<file path="config.mk">
export PLATFORM = ihp-sg13g2
export DESIGN_NAME = if_fetch_stage
export DESIGN_NICKNAME = d
export VERILOG_FILES = /design/src/rtl/yep_if_pkg.sv /design/src/rtl/if_perfcnt.sv /design/src/rtl/if_fetch_stage.sv
export SDC_FILE = /design/constraint.sdc
export NUM_CORES = 1
export LEC_CHECK = 0
export ABC_AREA = 1
export BUFFER_PORTS_ARGS = -buffer_cell sg13g2_buf_2
export CAP_MARGIN = 0
export CORE_ASPECT_RATIO = 0.5
export CORE_MARGIN = 20
export CORE_UTILIZATION = 54
export DETAILED_ROUTE_END_ITERATION = 8
export PLACE_DENSITY = 0.85
export SYNTH_ARGS = -nofsm -noshare
export SYNTH_HDL_FRONTEND = slang
export SYNTH_SLANG_ARGS = --single-unit
</file>
<file path="constraint.sdc">
create_clock -name CLK -period 5.9 [get_ports CLK]
set_input_delay 0.295 -clock CLK [delete_from_list [all_inputs] [get_ports CLK]]
set_output_delay 0.295 -clock CLK [all_outputs]
set_load 0.01 [all_outputs]
</file>
<file path="src/rtl/yep_if_pkg.sv">
// ============================================================================
// Module      : yep_if_pkg
// Description : Shared constants and the fetch-action encoding for the IF stage.
// Revision    : 1.0
// ============================================================================
`default_nettype none

package yep_if_pkg;

    localparam logic [31:0] DEF_RESET_VECTOR = 32'h0000_0000;
    localparam logic [31:0] DEF_NOP_WORD     = 32'h0000_0000;
    localparam logic [31:0] PC_INC           = 32'd4;

    // Listed highest priority first; exactly one applies per edge.
    typedef enum logic [2:0] {
        ACT_SMC   = 3'd0,
        ACT_STALL = 3'd1,
        ACT_REDIR = 3'd2,
        ACT_SMC2  = 3'd3,
        ACT_MISS  = 3'd4,
        ACT_FETCH = 3'd5
    } if_action_e;

endpackage

`default_nettype wire

</file>
<file path="src/rtl/if_perfcnt.sv">
// ============================================================================
// Module      : if_perfcnt
// Description : Stall / flush / miss event counters; built only with IF_PERFCNT_EN.
// Revision    : 1.0
// ============================================================================
`default_nettype none

`ifdef IF_PERFCNT_EN
module if_perfcnt
    import yep_if_pkg::*;
(
    input  logic        CLK,
    input  logic        RST,
    input  if_action_e  act,
    output logic [31:0] STALL_CNT,
    output logic [31:0] FLUSH_CNT,
    output logic [31:0] IMISS_CNT
);

    logic [31:0] stall_cnt_q, stall_cnt_d;
    logic [31:0] flush_cnt_q, flush_cnt_d;
    logic [31:0] imiss_cnt_q, imiss_cnt_d;

    always_comb begin
        stall_cnt_d = stall_cnt_q;
        flush_cnt_d = flush_cnt_q;
        imiss_cnt_d = imiss_cnt_q;
        case (act)
            ACT_STALL:                     stall_cnt_d = stall_cnt_q + 32'd1;
            ACT_SMC, ACT_REDIR, ACT_SMC2:  flush_cnt_d = flush_cnt_q + 32'd1;
            ACT_MISS:                      imiss_cnt_d = imiss_cnt_q + 32'd1;
            default: ;
        endcase
    end

    always_ff @(posedge CLK or posedge RST) begin
        if (RST) begin
            stall_cnt_q <= '0;
            flush_cnt_q <= '0;
            imiss_cnt_q <= '0;
        end else begin
            stall_cnt_q <= stall_cnt_d;
            flush_cnt_q <= flush_cnt_d;
            imiss_cnt_q <= imiss_cnt_d;
        end
    end

    assign STALL_CNT = stall_cnt_q;
    assign FLUSH_CNT = flush_cnt_q;
    assign IMISS_CNT = imiss_cnt_q;

endmodule
`endif

`default_nettype wire

</file>
<file path="src/rtl/if_fetch_stage.sv">
// ============================================================================
// Module      : if_fetch_stage
// Description : MIPS IF stage: PC register, IMEM address and IF/ID register.
//               Optional counters enabled by defining IF_PERFCNT_EN.
// Revision    : 1.0
// ============================================================================
`default_nettype none

module if_fetch_stage
    import yep_if_pkg::*;
#(
    parameter logic [31:0] RESET_VECTOR = DEF_RESET_VECTOR,
    parameter logic [31:0] NOP_WORD     = DEF_NOP_WORD
) (
    input  logic        CLK,
    input  logic        RST,
    input  logic        WPCIR,
    input  logic        BRANCH,
    input  logic [31:0] REDIR_PC,
    input  logic        SMC,
    input  logic        SMC2,
    input  logic        IMEM_READY,
    input  logic [31:0] IMEM_RDATA,
    output logic [31:0] IMEM_ADDR,
    output logic [31:0] IFPC,
    output logic [31:0] IDPC,
    output logic [31:0] IDIR,
    output logic        IDVALID
`ifdef IF_PERFCNT_EN
    ,
    output logic [31:0] STALL_CNT,
    output logic [31:0] FLUSH_CNT,
    output logic [31:0] IMISS_CNT
`endif
);

    logic [31:0] pc_q,      pc_d;
    logic [31:0] idpc_q,    idpc_d;
    logic [31:0] idir_q,    idir_d;
    logic        idvalid_q, idvalid_d;
    if_action_e  act;

    // SMC outranks WPCIR because the controller raises both together.
    always_comb begin
        if (SMC)              act = ACT_SMC;
        else if (WPCIR)       act = ACT_STALL;
        else if (BRANCH)      act = ACT_REDIR;
        else if (SMC2)        act = ACT_SMC2;
        else if (!IMEM_READY) act = ACT_MISS;
        else                  act = ACT_FETCH;
    end

    always_comb begin
        pc_d      = pc_q;
        idpc_d    = pc_q;
        idir_d    = NOP_WORD;
        idvalid_d = 1'b0;
        case (act)
            ACT_SMC:   pc_d = idpc_q;
            ACT_STALL: begin
                idpc_d    = idpc_q;
                idir_d    = idir_q;
                idvalid_d = idvalid_q;
            end
            ACT_REDIR: pc_d = REDIR_PC;
            ACT_FETCH: begin
                pc_d      = pc_q + PC_INC;
                idir_d    = IMEM_RDATA;
                idvalid_d = 1'b1;
            end
            default: ;
        endcase
    end

    always_ff @(posedge CLK or posedge RST) begin
        if (RST) begin
            pc_q      <= RESET_VECTOR;
            idpc_q    <= RESET_VECTOR;
            idir_q    <= NOP_WORD;
            idvalid_q <= 1'b0;
        end else begin
            pc_q      <= pc_d;
            idpc_q    <= idpc_d;
            idir_q    <= idir_d;
            idvalid_q <= idvalid_d;
        end
    end

    assign IMEM_ADDR = pc_q;
    assign IFPC      = pc_q;
    assign IDPC      = idpc_q;
    assign IDIR      = idir_q;
    assign IDVALID   = idvalid_q;

`ifdef IF_PERFCNT_EN
    if_perfcnt u_perfcnt (
        .CLK       (CLK),
        .RST       (RST),
        .act       (act),
        .STALL_CNT (STALL_CNT),
        .FLUSH_CNT (FLUSH_CNT),
        .IMISS_CNT (IMISS_CNT)
    );
`endif

endmodule

`default_nettype wire

</file>
Yosys cells after proc, flatten, opt, wreduce, memory -nomap -nowiden

Index checks and enable logic that the tools add are counted.

Bits of input ports: 71
Register bits after elaboration: 97
Logic and storage cells: 18
Output and inout port bits: 129

Add/sub/neg operators: 1
Reduce and logical (&&, ||, !) cells: 2
Equal/unequal tests: 3
Muxes and demuxes: 8

Operators with widths:

| kind                                                                   | number |
|---|---|
| 32-bit one-hot mux with 3 select lines                                 | 1 |
| 32-bit one-hot mux with 2 select lines                                 | 1 |
| 32-bit by 3-bit adder with 32-bit output (second input constant)       | 1 |
| 3-bit 2-to-1 mux                                                       | 4 |
| 3-bit by 1-bit equality test with 1-bit output (second input constant) | 1 |
| 3-bit by 2-bit equality test with 1-bit output (second input constant) | 1 |
| 3-bit equality test (second input constant)                            | 1 |
| 3-bit zero test                                                        | 1 |
| 3-bit nonzero test                                                     | 1 |
| 1-bit one-hot mux with 2 select lines                                  | 1 |
| 1-bit 2-to-1 mux                                                       | 1 |

Logic depth before layout (Yosys ltp)

Gate-level depths: netlist of run 1.

Depth in word-level cells: 7
Mapped depth: 14
Mapped depth without buffers: 14

Least setup slack after synthesis of run 1

Ideal clock, no wire load.

Kind: register -> register
Start point: register pc_q[4] (netlist: IFPC[4])
End point: register pc_q[29] (netlist: IFPC[29])
Setup slack: 3.575 ns
Cell stages (with the launch flop): 15
Period minus slack after synthesis: 2.325 ns
Data required time: 5.776 ns
Path buffers: 0
Setup time: 0.124 ns
Data arrival time: 2.202 ns
Cell sequence: dfrbpq_1 nand3_1 nor3_2 nand4_1 nor3_2 nand4_1 nor3_2 nand4_1 nor3_2 nand4_1 nor3_2 nand3_1 nand2_1 nand3_1 a21oi_1

Cells in the longest elaborated chain, start to end: 2

Ends and longest elaborated chain:

| item                                     | RTL line             | text |
|---|---|---|
| start: declaration                       | if_fetch_stage.sv:37 | `logic [31:0] pc_q, pc_d;` |
| start signal: assignment                 | if_fetch_stage.sv:82 | `pc_q <= pc_d;` |
| 32-bit by 3-bit adder with 32-bit output | if_fetch_stage.sv:67 | `pc_d = pc_q + PC_INC;` |
| 32-bit one-hot mux with 3 select lines   | if_fetch_stage.sv:58 | `case (act)` |

No other way between the ends.
A chain may end at the register's enable or synchronous reset.

Worst setup path in the final report of run 1

Start point: register pc_q[4] (netlist: IFPC[4])
End point: register pc_q[31] (netlist: IFPC[31])

The elaborated chain is that of the path after synthesis.

==> flow_summary.yaml, run 1 <==
power_and_ir_drop:
  switching_share_pct: 21.6
  power_frac_comb_pct: 15.2
  leakage_nw: 315
  p_per_area_nw_per_um2: 180
  p_sw_uw: 426
  sequentialPowerShare_pct: 53.7
  internal-power_mw: 1.54
  ir_drop_uv: 2300
  p_clk_share_pct: 31.2
global_routing:
  gr-total-overflow: 0
  grt_max_degree: 17
  grt_pass1_vias: 4455
  antenna_found_initial: 0
  grt_usage_pct: 9.72
  grt_pass1_wl_um: 30600
worst_setup_path:
  start_kind: "flip-flop"
  endpoint_kind: "flip-flop"
  path_class: "reg2reg"
  crit_buf_inv: 0
  cp_slowest_cell: "nand4_1"
  cp_top_family: "simple AND/OR/NAND/NOR gates"
  cpPeakStageDelay_ns: 0.32
  crit_chain: "nand3_1, nor3_2, nand4_1, nor3_2, nand4_1, nor3_2, nand4_1, nor3_2, nand4_1, nor3_2, nand3_1, nand2_1, nand3_1, a21oi_1"
  worst_ep_required_time_ns: 6.06
  crit_fanout: 6
  crit_top_cell: "nor3_2"
  arrival_ns: 3.17
floorplan:
  die-width_um: 216
  std_cell_rows: 22
  pin_count: 200
  tapCellCount: 0
  coreArea_um2: 14600
  start_util_pct: 57.4
  die_h_um: 128
  dieArea_um2: 27700
drt:
  routed_via_density: 5.81
  drtIter0Drc: 323
  drtPass1Iterations: 4
  vias: 4398
  drc_errors: 0
  drt_wl_total_um: 20300
  antenna_left: 0
  wl_per_cell_um: 26.8
synth:
  ys_seq_area_share_pct: 56.7
  yosys_warnings: 1
  postSynthAreaPerCell_um2: 15.7
  syn_inst: 533
  synthesis.nets: 604
  yosysUniqueCellTypes: 18
  synth_area_um2: 8390
  ys_seq_elements: 97
outcome:
  violations: "max-fanout violations"
  status: "finished with violations"
clocking:
  clockBufferDepth: 2
  post_cts_resized: 0
  tritoncts: "built"
  clock-sinks: 97
  cts_made_buffers: 17
  ctsHoldBuffers: 0
  root_buffer: "buf_8"
  clkTransAtPathRegs_ns: 0.03
  clock_latency_ns: 0.30
  post-cts-setup-buffers: 0
  cts-htree-levels: 4
sta:
  finalCritPeriodShare_pct: 51.0
  hold_viol: 0
  finClkSkew_ns: 0.00336
  final-setup-viol-count: 0
  worst_slew_pin_slew_ns: 0.376
  fin_crit_ns: 3.01
  rsz0062_at_grt: "false"
  fmax_ghz: 0.333
  fin_hold_ws_ns: 0.169
  slew_headroom_pct: 85.0
  drv_slew: 0
  drv_fanout: 1
  final.setup.tns_ns: 0
final_layout:
  fillers: 612
  final_common_cell: "buf_2"
  area_growth_syn_to_layout_pct: 30.7
  nets: 815
  final_cell_mix: "buf_2 (199), dfrbpq_1 (97), inv_1 (96)"
  drive_gt1_share_pct: 29.2
  num_antenna_cells: 0
place:
  place_hpwl_um: 16600
  io_buffers: 199
  gp_congestion: 0.580
run:
  cap_viol_max_count: 0
hold_path:
  hold_class: "in2reg"
==> final timing paths <==
check                                    start  slack (ns)        to  cells past startpoint
max in group asynchronous                  RST        4.78   IDPC[8]                      5
worst max-delay path                   IFPC[4]        2.89  IFPC[31]                     14
worst min register to register         IDIR[5]        0.29   IDIR[5]                      2
worst min-delay path            IMEM_RDATA[19]        0.17  IDIR[19]                      3
worst max register to register         IFPC[4]        2.89  IFPC[31]                     14
min in group asynchronous                  RST        0.34   IDIR[3]                      2
==> power groups by stage <==
stage,combinational [mW],clock [mW],sequential [mW]
4_1_cts,0.302,0.620,1.06
3_3_place_gp,0.294,0,1.06
6_report,0.298,0.613,1.06
2_1_floorplan,0.133,0,1.07
5_1_grt,0.327,0.641,1.07
3_5_place_dp,0.299,0,1.06
==> cells in the mapped netlist (all sizes together) <==
| library cell | count | area [µm²] |
|---|---|---|
| a21o | 1 | 12.7 |
| a21oi | 35 | 318 |
| a221oi | 27 | 392 |
| a22oi | 30 | 325 |
| and3 | 1 | 12.7 |
| buf | 60 | 450 |
| dfrbpq | 97 | 4750 |
| inv | 81 | 441 |
| mux2 | 2 | 36.3 |
| nand2 | 74 | 537 |
| nand3 | 33 | 299 |
| nand4 | 5 | 54.4 |
| nor2 | 41 | 298 |
| nor3 | 7 | 99.8 |
| o21ai | 38 | 345 |
| xnor2 | 1 | 14.5 |
==> cell families (layout without fill, tap and decap cells) <==
logic type | Yosys count | count (layout) | share of synthesized area (%)
AND/OR/NAND/NOR | 161 | 161 | 15.5
buffers and inverters | 141 | 365 | 10.6
AO/OA/AOI/OAI | 131 | 131 | 16.6
flip-flops | 97 | 97 | 56.7
multiplexers | 2 | 2 | 0.433
XOR/XNOR | 1 | 1 | 0.173
==> flip-flops by register name, summed over array words and instances (netlist names) <==
signal   cells
IDIR        32
IDPC        32
IDVALID      1
IFPC        32
==> worst reg2reg max path, stage delays in order (launching register included) <==
cell      delay [ns]
dfrbpq_1        0.24
nand3_1         0.19
nor3_2          0.16
nand4_1         0.27
nor3_2          0.18
nand4_1         0.25
nor3_2          0.16
nand4_1         0.24
nor3_2          0.18
nand4_1         0.32
nor3_2          0.25
nand3_1         0.16
nand2_1         0.06
nand3_1         0.10
a21oi_1         0.10
==> through the flow <==
step           cells  power [mW]  instance area, µm²  utilization (%)  setup slack [ns]
2_1_floorplan    533        1.20                8390                -              3.57
3_3_place_gp     725        1.35               10100             69.3              3.28
3_5_place_dp     725        1.36               10100             69.3              3.10
4_1_cts          757        1.98               11000             75.0              2.95
5_1_grt          757        2.03               11000             75.0              2.67
6_report         757        1.97               11000             75.0              2.89
==> layout make-up <==
cell class              instances  area (µm²)  area share [%]
repair buffers                252        2190            20.0
inverters                      81         441            4.02
multi-input cells             295        2750            25.0
clock inverters                15        81.6           0.745
flip-flops and latches         97        4750            43.4
clock buffers                  17         749            6.84
==> routing by layer <==
metal	wire, µm	vias to the layer above	track usage [%]
Metal1	-	2275	-
Metal5	0	-	0
Metal3	8110	113	13.9
Metal2	11400	2010	26.6
Metal4	792	0	0.251
Power figures use the tool's default switching activity.
==> run 2: changes to the inputs <==
- CORE_UTILIZATION: 54 -> 45
- PLACE_DENSITY: 0.85 -> 0.75
- clock period: 5.9 -> 2.5 ns (I/O delays scaled with it)
==> run 2 against run 1 <==
Net effect:
- the flow still finishes with violations (max-fanout violations)
- fmax is 23% higher
- cell count is 6.2% higher
- non-clock buffer count is 47 higher
- clock skew is 0.0013 ns higher
- final area is 5.7% higher
- register-to-register slack worse by 2.8 ns
- count of clock-buffer cells in the layout stayed put
- critical endpoint is now IFPC[28]
==> flow_summary.yaml, run 2 (synthesis gave the netlist of run 1 again) <==
drt:
  drt-metal2-wl_um: 12600
  drtPass1Iterations: 4
  drtIter0Drc: 324
  metal4_length_um: 870
  dr_wl_metal3_um: 8370
  antenna_left: 0
  routed_via_density: 5.85
  drc_errors: 0
  vias: 4700
  wl_per_cell_um: 27.2
  drt_wl_total_um: 21800
floorplan:
  coreArea_um2: 17500
  dieArea_um2: 31800
  pin_count: 200
  tapCellCount: 0
  start_util_pct: 48.0
  die_h_um: 137
  std_cell_rows: 24
  die-width_um: 233
final_layout:
  num_antenna_cells: 0
  drive_gt1_share_pct: 28.6
  multiInputGateArea_um2: 2760
  fillers: 841
  final_area_um2: 11600
  nets: 862
  area_growth_syn_to_layout_pct: 38.1
  regArea_um2: 4750
  final_common_cell: "buf_2"
  final_cell_mix: "buf_2 (203), dfrbpq_1 (96), inv_1 (96)"
global_routing:
  gr-total-overflow: 0
  grt_util_metal3_pct: 12.3
  grt_pass1_wl_um: 32100
  grt_usage_pct: 8.87
  grt_max_degree: 17
  antenna_found_initial: 0
  metal4_usage_pct: 0.173
  grt.busiest_layer: "Metal2"
  grt_pass1_vias: 4559
  use_metal2_pct: 24.9
clocking:
  cts_made_buffers: 17
  root_buffer: "buf_8"
  tritoncts: "built"
  cts-htree-levels: 4
  clkTransAtPathRegs_ns: 0.03
  clock_latency_ns: 0.30
  clockBufferDepth: 2
  clock-sinks: 97
worst_setup_path:
  rr_endpoint: "IFPC[28]"
  cp_slowest_cell: "nand4_1"
  cp_top_family: "simple AND/OR/NAND/NOR gates"
  crit_start: "IFPC[4]"
  start_kind: "flip-flop"
  crit_buf_inv: 2
  reg2reg_depth: 16
  reg2reg_slack_ns: 0.06
  worst_ep_required_time_ns: 2.66
  arrival_ns: 2.60
  worstReg2RegStart: "IFPC[4]"
  path_class: "reg2reg"
  crit_chain: "nand3_1, nor3_2, nand4_1, nor3_2, nand4_1, nor3_2, nand4_1, nor3_2, nand4_1, buf_2, nor3_2, buf_2, nand2_2, nand2_2, nand3_1, a22oi_1"
  crit_fanout: 5
  endpoint_kind: "flip-flop"
  crit_top_cell: "nor3_2"
  cpPeakStageDelay_ns: 0.21
sta:
  finalCritPeriodShare_pct: 97.7
  final.setup.tns_ns: 0
  slew_headroom_pct: 85.3
  fmax_ghz: 0.409
  final-setup-viol-count: 0
  hold_viol: 0
  rsz0062_at_grt: "true"
  worst_slew_pin_slew_ns: 0.369
  drv_fanout: 1
  fin_crit_ns: 2.44
  timing.final.ws_setup_ns: 0.0575
  finClkSkew_ns: 0.00464
  drv_slew: 0
run:
  cap_viol_max_count: 0
power_and_ir_drop:
  ir_drop_uv: 7130
  p_per_area_nw_per_um2: 405
  leakage_nw: 456
hold_path:
  holdPathStages: 3
  hold_class: "in2reg"
  hp-start: "IMEM_RDATA[27]"
  min_to: "IDIR[27]"
place:
  gp_congestion: 0.551
  place_area_um2: 10200
  io_buffers: 199
  place_hpwl_um: 16700
  post-place-ws_ns: -0.0698
outcome:
  violations: "max-fanout violations"
  status: "finished with violations"
## run 2: cell types whose count changed in the layout (fill, tap and decap cells not counted), sizes merged
cell,change
dlygate4sd3,+29
buf,+18
## run 2: layout make-up
type                    instances  area share [%]
clock inverters                15           0.705
multi-input cells             295            23.8
clock buffers                  17            6.47
flip-flops and latches         97            41.0
repair buffers                299            24.2
inverters                      81            3.81
## run 2: where the power goes
| group | switching, mW | internal [mW] |
|---|---|---|
| logic | 0.416 | 0.339 |
| clock network | 0.472 | 0.975 |
| registers | 0.127 | 2.36 |
| total | 1.01 | 3.67 |
## run 2: metrics by stage
stage                     hold WS [ns]  std cells  total power, mW  util (%)
after floorplan                  0.236        533             2.84         -
after global placement           0.279        728             3.21      58.1
after detailed placement         0.281        728             3.22      58.1
after CTS                     0.000390        788             4.72      65.4
after global routing           0.00619        804             4.86      66.4
final                           0.0104        804             4.69      66.4
## run 2: how the worst max path moves through the flow
| stage | slack [ns] | cells past startpoint | endpoint |
|---|---|---|---|
| after floorplan | 0.17 | 14 | IFPC[29] |
| after global placement | 0.04 | 14 | IFPC[31] |
| after detailed placement | -0.07 | 14 | IFPC[29] |
| after CTS | 0.01 | 15 | IFPC[29] |
| after global routing | -0.16 | 16 | IFPC[28] |
| final | 0.06 | 16 | IFPC[28] |
## run 2: worst register-to-register path, delay by kind of cell (launching register included)
kind / cells / stage delay (ns)
AOI/OAI and AO/OA: 1 / 0.10
buffers and inverters: 2 / 0.26
DFF: 1 / 0.18
and+or+nand+nor: 13 / 1.77
## run 2: metal layers
layer,vias to the layer above,part of all wire [%]
Metal5,-,0
Metal4,0,4.0
Metal3,149,38
Metal2,2177,58
Metal1,2374,-
## run 2: timing repair
item                                    4_1_cts  5_1_grt
pin swaps                                     1       13
setup buffers                                 2       13
endpoints found under the setup margin        5        7
hold buffers                                 26        3
gates resized for setup                       0        6
endpoints found under the hold margin        26        3
==> run 3: changes to the inputs <==
- HOLD_SLACK_MARGIN: unset -> 0.06
==> run 3 against run 2 <==
Net effect:
- the run still ends with max-fanout violations unresolved
- sequential share of layout area decreased by 0.63 points
- worst setup slack got worse by 0.0057 ns
- critical path depth unchanged
- combinational power increased by 2%
- critical path type unchanged
- utilization increased by 1.0 points
- register-to-register slack hardly changed
- first-iteration DRC count stayed put
- global-route usage up 0.16 points
==> flow_summary.yaml, run 3 (synthesis gave the netlist of run 1 again) <==
outcome:
  status: "finished with violations"
  violations: "max-fanout violations"
power_and_ir_drop:
  leakage_nw: 450
  p_per_area_nw_per_um2: 400
  ir_drop_uv: 7120
  finalPower_mw: 4.70
clocking:
  clock-sinks: 97
  cts-htree-levels: 4
  clock_latency_ns: 0.30
  clockBufferDepth: 2
  root_buffer: "buf_8"
  tritoncts: "built"
  cts_made_buffers: 17
  clkTransAtPathRegs_ns: 0.03
drt:
  wl_per_cell_um: 27.3
  metal4_length_um: 1100
  dr_wl_metal3_um: 8510
  drtPass1Iterations: 4
  vias: 4761
  drtIter0Drc: 324
  routed_via_density: 5.84
  drt-metal2-wl_um: 12600
  drt_wl_total_um: 22200
  drc_errors: 0
  antenna_left: 0
final_layout:
  drive_gt1_share_pct: 28.2
  nets: 873
  final_area_um2: 11800
  final_cell_mix: "buf_2 (203), dfrbpq_1 (96), inv_1 (96)"
  final_common_cell: "buf_2"
  area_growth_syn_to_layout_pct: 40.3
  fillers: 824
  multiInputGateArea_um2: 2760
  regArea_um2: 4750
  num_antenna_cells: 0
sta:
  finClkSkew_ns: 0.00515
  finalCritPeriodShare_pct: 97.9
  worst_slew_pin_slew_ns: 0.366
  slew_headroom_pct: 85.4
  final.setup.tns_ns: 0
  fin_crit_ns: 2.45
  hold_viol: 0
  drv_slew: 0
  fmax_ghz: 0.408
  rsz0062_at_grt: "true"
  drv_fanout: 1
  final-setup-viol-count: 0
floorplan:
  coreArea_um2: 17500
  std_cell_rows: 24
  die_h_um: 137
  die-width_um: 233
  dieArea_um2: 31800
  tapCellCount: 0
  pin_count: 200
  start_util_pct: 48.0
global_routing:
  gr-total-overflow: 0
  grt_max_degree: 17
  grt_pass1_vias: 4643
  antenna_found_initial: 0
  grt_pass1_wl_um: 32700
  grt_usage_pct: 9.03
worst_setup_path:
  arrival_ns: 2.61
  cp_top_family: "simple AND/OR/NAND/NOR gates"
  crit_top_cell: "nor3_2"
  crit_fanout: 5
  endpoint_kind: "flip-flop"
  worst_ep_required_time_ns: 2.66
  cpPeakStageDelay_ns: 0.21
  crit_buf_inv: 2
  cp_slowest_cell: "nand4_1"
  crit_chain: "nand3_1, nor3_2, nand4_1, nor3_2, nand4_1, nor3_2, nand4_1, nor3_2, nand4_1, buf_2, nor3_2, buf_2, nand2_2, nand2_2, nand3_1, a22oi_1"
  start_kind: "flip-flop"
  path_class: "reg2reg"
place:
  place_area_um2: 10200
  io_buffers: 199
  place_hpwl_um: 16700
  gp_congestion: 0.551
run:
  cap_viol_max_count: 0
hold_path:
  hold_class: "in2reg"
-- run 3: power breakdown --
part           total, mW  switching (mW)  internal [mW]
Sequential          2.49           0.129           2.36
Clock               1.45           0.474          0.975
Combinational      0.767           0.419          0.348
Total               4.70            1.02           3.68
-- run 3: worst paths after layout --
kind / start / end / slack, ns / cells after the start
worst min register to register: IDIR[26] / IDIR[26] / 0.29 / 2
worst min-delay path: REDIR_PC[0] / IFPC[0] / 0.07 / 3
max in group asynchronous: RST / IDPC[24] / 1.62 / 5
worst max register to register: IFPC[4] / IFPC[28] / 0.05 / 16
worst max-delay path: IFPC[4] / IFPC[28] / 0.05 / 16
min in group asynchronous: RST / IFPC[0] / 0.11 / 2
-- run 3: cell type report --
cell class,count,area share [%]
inverter,81,3.75
multi-input combinational,295,23.5
clock buffer,17,6.37
sequential,97,40.4
timing repair buffer,310,25.3
clock inverter,15,0.694
-- run 3: routing by layer --
layer | part of all wire, % | GRT usage [%]
Metal3 | 38 | 12.4
Metal5 | 0 | 0
Metal2 | 57 | 25.1
Metal4 | 4.9 | 0.520
-- run 3: tightest hold or removal path, cell delays in order --
cell and delay [ns]:
buf_2 0.06, a22oi_1 0.08, o21ai_1 0.07
-- run 3: per-stage QoR --
| stage | worst slack, ns | util (%) | instances | hold WS [ns] |
|---|---|---|---|---|
| 2_1_floorplan | 0.175 | - | 533 | 0.236 |
| 3_3_place_gp | 0.0426 | 58.1 | 728 | 0.279 |
| 3_5_place_dp | -0.0698 | 58.1 | 728 | 0.281 |
| 4_1_cts | 0.0107 | 66.7 | 802 | 0.0617 |
| 5_1_grt | -0.161 | 67.4 | 815 | 0.0739 |
| 6_report | 0.0518 | 67.4 | 815 | 0.0750 |
-- run 3: repair_timing --
action	4_1_cts	5_1_grt
hold endpoints to repair	40	0
pin swaps	1	13
resized for setup	0	6
setup buffers	2	13
hold buffers	40	0
setup endpoints to repair	5	7
